$ cat src/rtl/fetch_pkg.sv
// Shared types and constants for the instruction fetch stage.
`timescale 1ns/1ps
package fetch_pkg;

  typedef enum logic [1:0] {
    IDLE = 2'd0,
    REQ  = 2'd1,
    DROP = 2'd2
  } fetch_state_e;

  localparam int unsigned WORD_BYTES       = 4;
  localparam logic [31:0] DEFAULT_RESET_PC = 32'h0000_0000;

  typedef struct packed {
    logic [31:0] word;
    logic [31:0] pc;
  } fetch_entry_t;

  function automatic logic [31:0] align_word(input logic [31:0] addr);
    return {addr[31:2], 2'b00};
  endfunction

endpackage

$ cat src/rtl/fetch_fifo.sv
// Registered prefetch FIFO of {word, pc} entries; the head is read straight
// from storage, so a pushed entry becomes visible one cycle after the push.
`timescale 1ns/1ps
module fetch_fifo
  import fetch_pkg::*;
#(
  parameter int unsigned DEPTH = 4,
  parameter int unsigned CNT_W = $clog2(DEPTH + 1)
) (
  input  logic               clk,
  input  logic               rst_n,
  input  logic               push_i,
  input  fetch_entry_t       push_data_i,
  input  logic               pop_i,
  input  logic               flush_i,
  output logic [CNT_W-1:0]   count_o,
  output fetch_entry_t       head_o
);

  localparam int unsigned PTR_W = $clog2(DEPTH);

  fetch_entry_t             mem_q [DEPTH];
  logic [PTR_W-1:0]         wr_ptr_q, wr_ptr_d;
  logic [PTR_W-1:0]         rd_ptr_q, rd_ptr_d;
  logic [CNT_W-1:0]         count_q, count_d;

  // Flush wins over any push or pop in the same cycle.
  always_comb begin
    wr_ptr_d = wr_ptr_q;
    rd_ptr_d = rd_ptr_q;
    count_d  = count_q;
    if (flush_i) begin
      wr_ptr_d = '0;
      rd_ptr_d = '0;
      count_d  = '0;
    end else begin
      if (push_i) wr_ptr_d = wr_ptr_q + 1'b1;
      if (pop_i)  rd_ptr_d = rd_ptr_q + 1'b1;
      case ({push_i, pop_i})
        2'b10:   count_d = count_q + 1'b1;
        2'b01:   count_d = count_q - 1'b1;
        default: count_d = count_q;
      endcase
    end
  end

  always_ff @(posedge clk or negedge rst_n) begin
    if (!rst_n) begin
      wr_ptr_q <= '0;
      rd_ptr_q <= '0;
      count_q  <= '0;
    end else begin
      wr_ptr_q <= wr_ptr_d;
      rd_ptr_q <= rd_ptr_d;
      count_q  <= count_d;
    end
  end

  // Storage is cleared on reset so the decoder-facing outputs start at zero.
  always_ff @(posedge clk or negedge rst_n) begin
    if (!rst_n) begin
      for (int i = 0; i < int'(DEPTH); i++) mem_q[i] <= '0;
    end else if (push_i && !flush_i) begin
      mem_q[wr_ptr_q] <= push_data_i;
    end
  end

  assign count_o = count_q;
  assign head_o  = mem_q[rd_ptr_q];

endmodule

$ cat src/rtl/fetch_unit.sv
// Instruction fetch: single-outstanding imem request FSM, fetch PC tracking,
// prefetch FIFO towards the decoder and redirect/flush handling.
`timescale 1ns/1ps
module fetch_unit
  import fetch_pkg::*;
#(
  parameter int unsigned DEPTH    = 4,
  parameter logic [31:0] RESET_PC = DEFAULT_RESET_PC
) (
  input  logic        clk,
  input  logic        rst_n,
  output logic        imem_req,
  output logic [31:0] imem_addr,
  input  logic        imem_ack,
  input  logic [31:0] imem_rdata,
  output logic [31:0] code,
  output logic [31:0] code_pc,
  output logic        code_valid,
  input  logic        code_ready,
  input  logic        redirect,
  input  logic [31:0] redirect_pc
);

  localparam int unsigned CNT_W = $clog2(DEPTH + 1);

  fetch_state_e     state_q, state_d;
  logic [31:0]      fetch_pc_q, fetch_pc_d;
  logic [31:0]      drop_addr_q, drop_addr_d;

  logic             push;
  logic             pop;
  logic             flush;
  logic [CNT_W-1:0] count;
  logic [CNT_W:0]   occ_after_ack;
  logic             room_after_ack;
  fetch_entry_t     push_entry;
  fetch_entry_t     head;

  assign pop        = code_valid && code_ready;
  assign code_valid = (count != '0);
  assign code       = head.word;
  assign code_pc    = head.pc;

  assign push_entry.word = imem_rdata;
  assign push_entry.pc   = fetch_pc_q;

  // Occupancy once this ack's word lands; decides back-to-back issue.
  assign occ_after_ack  = {1'b0, count} + (CNT_W+1)'(1) - (CNT_W+1)'(pop);
  assign room_after_ack = occ_after_ack < (CNT_W+1)'(DEPTH);

  always_comb begin
    state_d     = state_q;
    fetch_pc_d  = fetch_pc_q;
    drop_addr_d = drop_addr_q;
    push        = 1'b0;
    flush       = redirect;
    imem_req    = 1'b0;
    imem_addr   = fetch_pc_q;
    case (state_q)
      IDLE: begin
        if (redirect) begin
          fetch_pc_d = align_word(redirect_pc);
          state_d    = REQ;
        end else if (count < CNT_W'(DEPTH)) begin
          state_d = REQ;
        end
      end
      REQ: begin
        imem_req = 1'b1;
        if (redirect) begin
          fetch_pc_d = align_word(redirect_pc);
          if (!imem_ack) begin
            // The old request is still in flight: keep presenting it.
            drop_addr_d = fetch_pc_q;
            state_d     = DROP;
          end
        end else if (imem_ack) begin
          push       = 1'b1;
          fetch_pc_d = fetch_pc_q + 32'(WORD_BYTES);
          state_d    = room_after_ack ? REQ : IDLE;
        end
      end
      DROP: begin
        imem_req  = 1'b1;
        imem_addr = drop_addr_q;
        if (redirect) fetch_pc_d = align_word(redirect_pc);
        if (imem_ack) state_d = REQ;
      end
      default: state_d = IDLE;
    endcase
  end

  always_ff @(posedge clk or negedge rst_n) begin
    if (!rst_n) begin
      state_q     <= IDLE;
      fetch_pc_q  <= RESET_PC;
      drop_addr_q <= RESET_PC;
    end else begin
      state_q     <= state_d;
      fetch_pc_q  <= fetch_pc_d;
      drop_addr_q <= drop_addr_d;
    end
  end

  fetch_fifo #(
    .DEPTH (DEPTH),
    .CNT_W (CNT_W)
  ) u_fifo (
    .clk         (clk),
    .rst_n       (rst_n),
    .push_i      (push),
    .push_data_i (push_entry),
    .pop_i       (pop),
    .flush_i     (flush),
    .count_o     (count),
    .head_o      (head)
  );

endmodule
$ cat config.mk
export PLATFORM = ihp-sg13g2
export DESIGN_NAME = fetch_unit
export DESIGN_NICKNAME = d
export VERILOG_FILES = /design/src/rtl/fetch_pkg.sv /design/src/rtl/fetch_fifo.sv /design/src/rtl/fetch_unit.sv
export SDC_FILE = /design/constraint.sdc
export NUM_CORES = 1
export LEC_CHECK = 0
export BUFFER_PORTS_ARGS = -buffer_cell sg13g2_buf_2
export CORE_MARGIN = 22
export CORE_UTILIZATION = 40
export DETAILED_ROUTE_END_ITERATION = 10
export GPL_TIMING_DRIVEN = 0
export PLACE_DENSITY = 0.74
export SLEW_MARGIN = 25
export SYNTH_ARGS = -nofsm -noshare
export SYNTH_HDL_FRONTEND = slang
export SYNTH_SLANG_ARGS = --single-unit
$ cat constraint.sdc
create_clock -name clk -period 1.2 [get_ports clk]
set_input_delay 0.18 -clock clk [delete_from_list [all_inputs] [get_ports clk]]
set_output_delay 0.18 -clock clk [all_outputs]
set_load 0.03 [all_outputs]
==> implementation parameters <==
Parameter                              Value

Status
  Outcome ... complete, but fails checks
  Violated checks ... negative setup slack

Timing
  Pins over their fanout limit ... 0
  Final count of negative-setup-slack endpoints ... 425
  Count of final max-slew check failures ... 0
  Tightest slew margin relative to the limit ... 89.3%
  Final Hold Slack ... 0.0570 ns
  Post-route clock period utilization ... 124%
  Final critical-path required period ... 1.49 ns
  Worst slew pin tran ... 0.268 ns
  Hold violation count in the final report ... 0
  Worst path setup slack after routing ... -0.289 ns
  Fmax ... 0.672 GHz
  RSZ-0062 raised after global routing ... true
  Setup Skew ... 0.0112 ns

Clock network
  CTS root buffer ... buf_8
  Clock latency of the later-clocked register in the worst-skew pair ... 0.32 ns
  CTS tree ... built
  Clock tree buffer depth ... 3
  Number of levels in the clock H-tree ... 3
  Clock buffers created by TritonCTS ... 49
  Clk sink count ... 317
  Register clock-pin slew on the reported worst setup and hold paths ... 0.03 ns

Die
  Initial core utilization ... 40.5%
  I/O pin total ... 167
  Overall die height ... 304 µm
  FP Rows ... 68
  Std-Cell Core Area ... 66700 µm²
  Die width ... 304 µm
  Well-tap cell count ... 0
  Total die area ... 92300 µm²

Pwr
  Leakage component of the power ... 2240 nW
  Switching part of the total power ... 24.9%
  Switching power of the nets ... 10.9 mW
  Relative contribution of sequential cells to total power ... 48.3%
  Internal Power ... 32.8 mW
  Power density over the cells ... 1150 nW/µm²
  Max rail drop VDD ... 31200 µV
  Logic pwr share ... 32.2%
  Clock share of power ... 19.5%

Synthesis
  Portion of synthesized cell area occupied by the leading cell type ... 57.5%
  Seq cells post-synth ... 317
  Mux contribution to synthesized area ... 26.3%
  Cell variety after synth ... 36
  Post-Syn Instances ... 1104
  Largest family of logic cells by synthesized area ... multiplexers
  Compound-cell area share of the yosys netlist ... 4.64%
  Warning count from the yosys run ... 1
  Top post-synthesis cells by area ... dfrbpq_1 57%, mux2_1 18%, mux4_1 8.7%
  Cell accounting for the most synthesized area ... dfrbpq_1
  Post-synthesis simple-gate area fraction ... 6.61%
  Post-Syn Area per Cell ... 24.5 µm²
  Post-synthesis cell area ... 27000 µm²
  Area share of xor/xnor cells in the synthesized design ... 0.269%
  Sequential fraction of the synthesis area ... 57.5%

Worst setup path
  Cell depth of the worst flop-to-flop path ... 12
  Worst R2R Start ... state_q[0]$_DFFE_PN0P_
  Flop2flop setup slack ... -0.28 ns
  Kind of end point of the critical path ... output port
  Startpoint type of the worst setup path ... flip-flop
  Req. time, crit path ... 1.02 ns
  Type of the worst setup path ... flip-flop to output port
  Largest fanout on the critical path ... 8
  Signal arrival time at the worst endpoint ... 1.31 ns
  Capture instance of the worst register-to-register path ... u_fifo.mem_q[157]$_DFFE_PN0P_

Flow run
  Max Cap Violations ... 0

Final layout
  Antenna diodes ... 0
  Synthesis-to-finish area growth ... 41.3%
  Post-layout nets ... 1666
  Most frequent standard cell in the layout excluding fill and tap cells ... dfrbpq_1
  Most frequent cells in the layout ... 307 x dfrbpq_1, 259 x mux2_1, 154 x buf_1
  Share of the core filled with cells ... 57.2%
  Fillers ... 3019
  Fraction of layout cells with a size suffix above 1 ... 32.4%

Place
  Buffers added on ports ... 158
  Final HPWL from detailed placement ... 47500 µm
  Final weighted congestion in routability-driven placement ... 0.531

Hold path
  Worst hold stages ... 2
  Path category of the worst min-delay check ... input pin to flip-flop
  Launch instance of the worst min-delay path ... imem_ack
  Worst Hold End ... state_q[1]$_DFFE_PN0P_

Drt
  Antenna violation net count after detailed routing ... 0
  Ratio of routed vias to standard cells ... 7.17
  Routed via count ... 11500
  Mean routed wirelength per cell ... 43.9 µm
  DRT iter0 DRCs ... 903
  DRC violation count after routing ... 0
  Router iterations before antenna repair ... 4
  Routed WL ... 70100 µm

Global routing
  Via count of the first global-routing pass ... 11700
  Total routing usage reported by global routing ... 9.46%
  Global route overflow ... 0
  Pin count of the biggest net entering global routing ... 9
  Wire length of the first global-routing pass ... 98900 µm
  Initial antenna violation count ... 0
critical path: stages, from the launching register on:
cell and delay (ns):
dfrbpq_2 0.20, buf_8 0.08, buf_16 0.06, nor2_2 0.03, buf_8 0.10, buf_16 0.08
buf_16 0.08, o21ai_1 0.18, buf_2 0.18
synth_stat cells:
cell type and n:
a221oi_1 9, nand2b_1 7, o21ai_1 84, inv_2 1, mux4_1 62, dfrbpq_1 317, a22oi_1 9, buf_16 1
or2_1 3, inv_1 19, a21oi_1 22, buf_4 17, nor4_2 3, a21o_1 5, and3_1 13, mux2_1 261
tielo 1, nor2_1 36, nand4_1 11, mux2_2 1, buf_1 56, and2_1 6, buf_2 33, xnor2_1 2
buf_8 6, or4_1 1, nand3b_1 4, nor4_1 7, nor3_2 3, nand3_1 17, nand2_1 66, and4_1 7
nor3_1 9, xor2_1 3, nand2_2 1, nor2_2 1
metrics by stage:
step                      area, µm²  instances  setup WS [ns]  setup TNS (ns)  total power [mW]
after floorplan               27000       1107       -0.00564        -0.00564              27.8
after detailed placement      29500       1405          -1.18         -286.34              31.7
after CTS                     37600       1565         -0.291          -55.09              43.2
after global placement        28500       1265          -3.04        -1018.64              31.2
final                         38200       1597         -0.289          -76.65              43.7
after global routing          38200       1597         -0.377         -102.27              45.1
worst max-delay path by stage:
stage,end,depth (start not counted),startpoint
floorplan,fetch_pc_q[31]$_DFFE_PN0P_,8,fetch_pc_q[3]$_DFFE_PN0P_
global placement,u_fifo.mem_q[10]$_DFFE_PN0P_,1,rst_n
detailed placement,u_fifo.mem_q[140]$_DFFE_PN0P_,13,redirect
CTS,imem_addr[25],8,state_q[0]$_DFFE_PN0P_
global route,imem_addr[29],9,state_q[0]$_DFFE_PN0P_
finish,imem_addr[29],8,state_q[0]$_DFFE_PN0P_
metal layers:
metal   track usage (%)  wire length (µm)  vias up
Metal4            0.661              4130       12
Metal5                0                63        -
Metal1                -                 -     5326
Metal3             13.9             28600      507
Metal2             24.5             37300     5608
logic make-up (layout without fill, tap and decap cells):
family,count (synthesis),after routing
mux,324,324
flops,317,317
simple gates,195,195
buf+inv,133,623
compound gates,129,129
xor+xnor,5,5
other cells,1,4
registers in the layout, indices dropped and copies added (netlist names):
signal	flops
u_fifo.count_o	3
u_fifo.rd_ptr_q	2
state_q	2
u_fifo.mem_q	248
u_fifo.wr_ptr_q	2
drop_addr_q	30
fetch_pc_q	30
layout make-up:
| class | count | area [µm²] | area share, % |
|---|---|---|---|
| timing repair buffer | 460 | 7920 | 20.7 |
| clock buffer | 49 | 2030 | 5.31 |
| tie | 4 | 29.0 | 0.0761 |
| sequential | 317 | 15500 | 40.7 |
| clock inverter | 2 | 12.7 | 0.0333 |
| buffer | 92 | 2060 | 5.40 |
| inverter | 20 | 112 | 0.295 |
| multi-input combinational | 653 | 10500 | 27.4 |
power groups by stage:
stage | clock network (mW) | logic [mW] | registers, mW
final | 8.52 | 14.1 | 21.1
after global routing | 8.87 | 14.9 | 21.3
after CTS | 8.46 | 13.7 | 20.9
after detailed placement | 0 | 10.7 | 21.0
after global placement | 0 | 10.2 | 21.0
after floorplan | 0 | 7.25 | 20.5
what timing repair did:
item | in CTS | in global routing
hold endpoints to repair | 1 | 0
hold buffers | 1 | 0
setup buffers | 121 | 43
gates resized for setup | 628 | 60
pin swaps | 41 | 33
setup endpoints to repair | 449 | 448
Power figures use the tool's default switching activity.
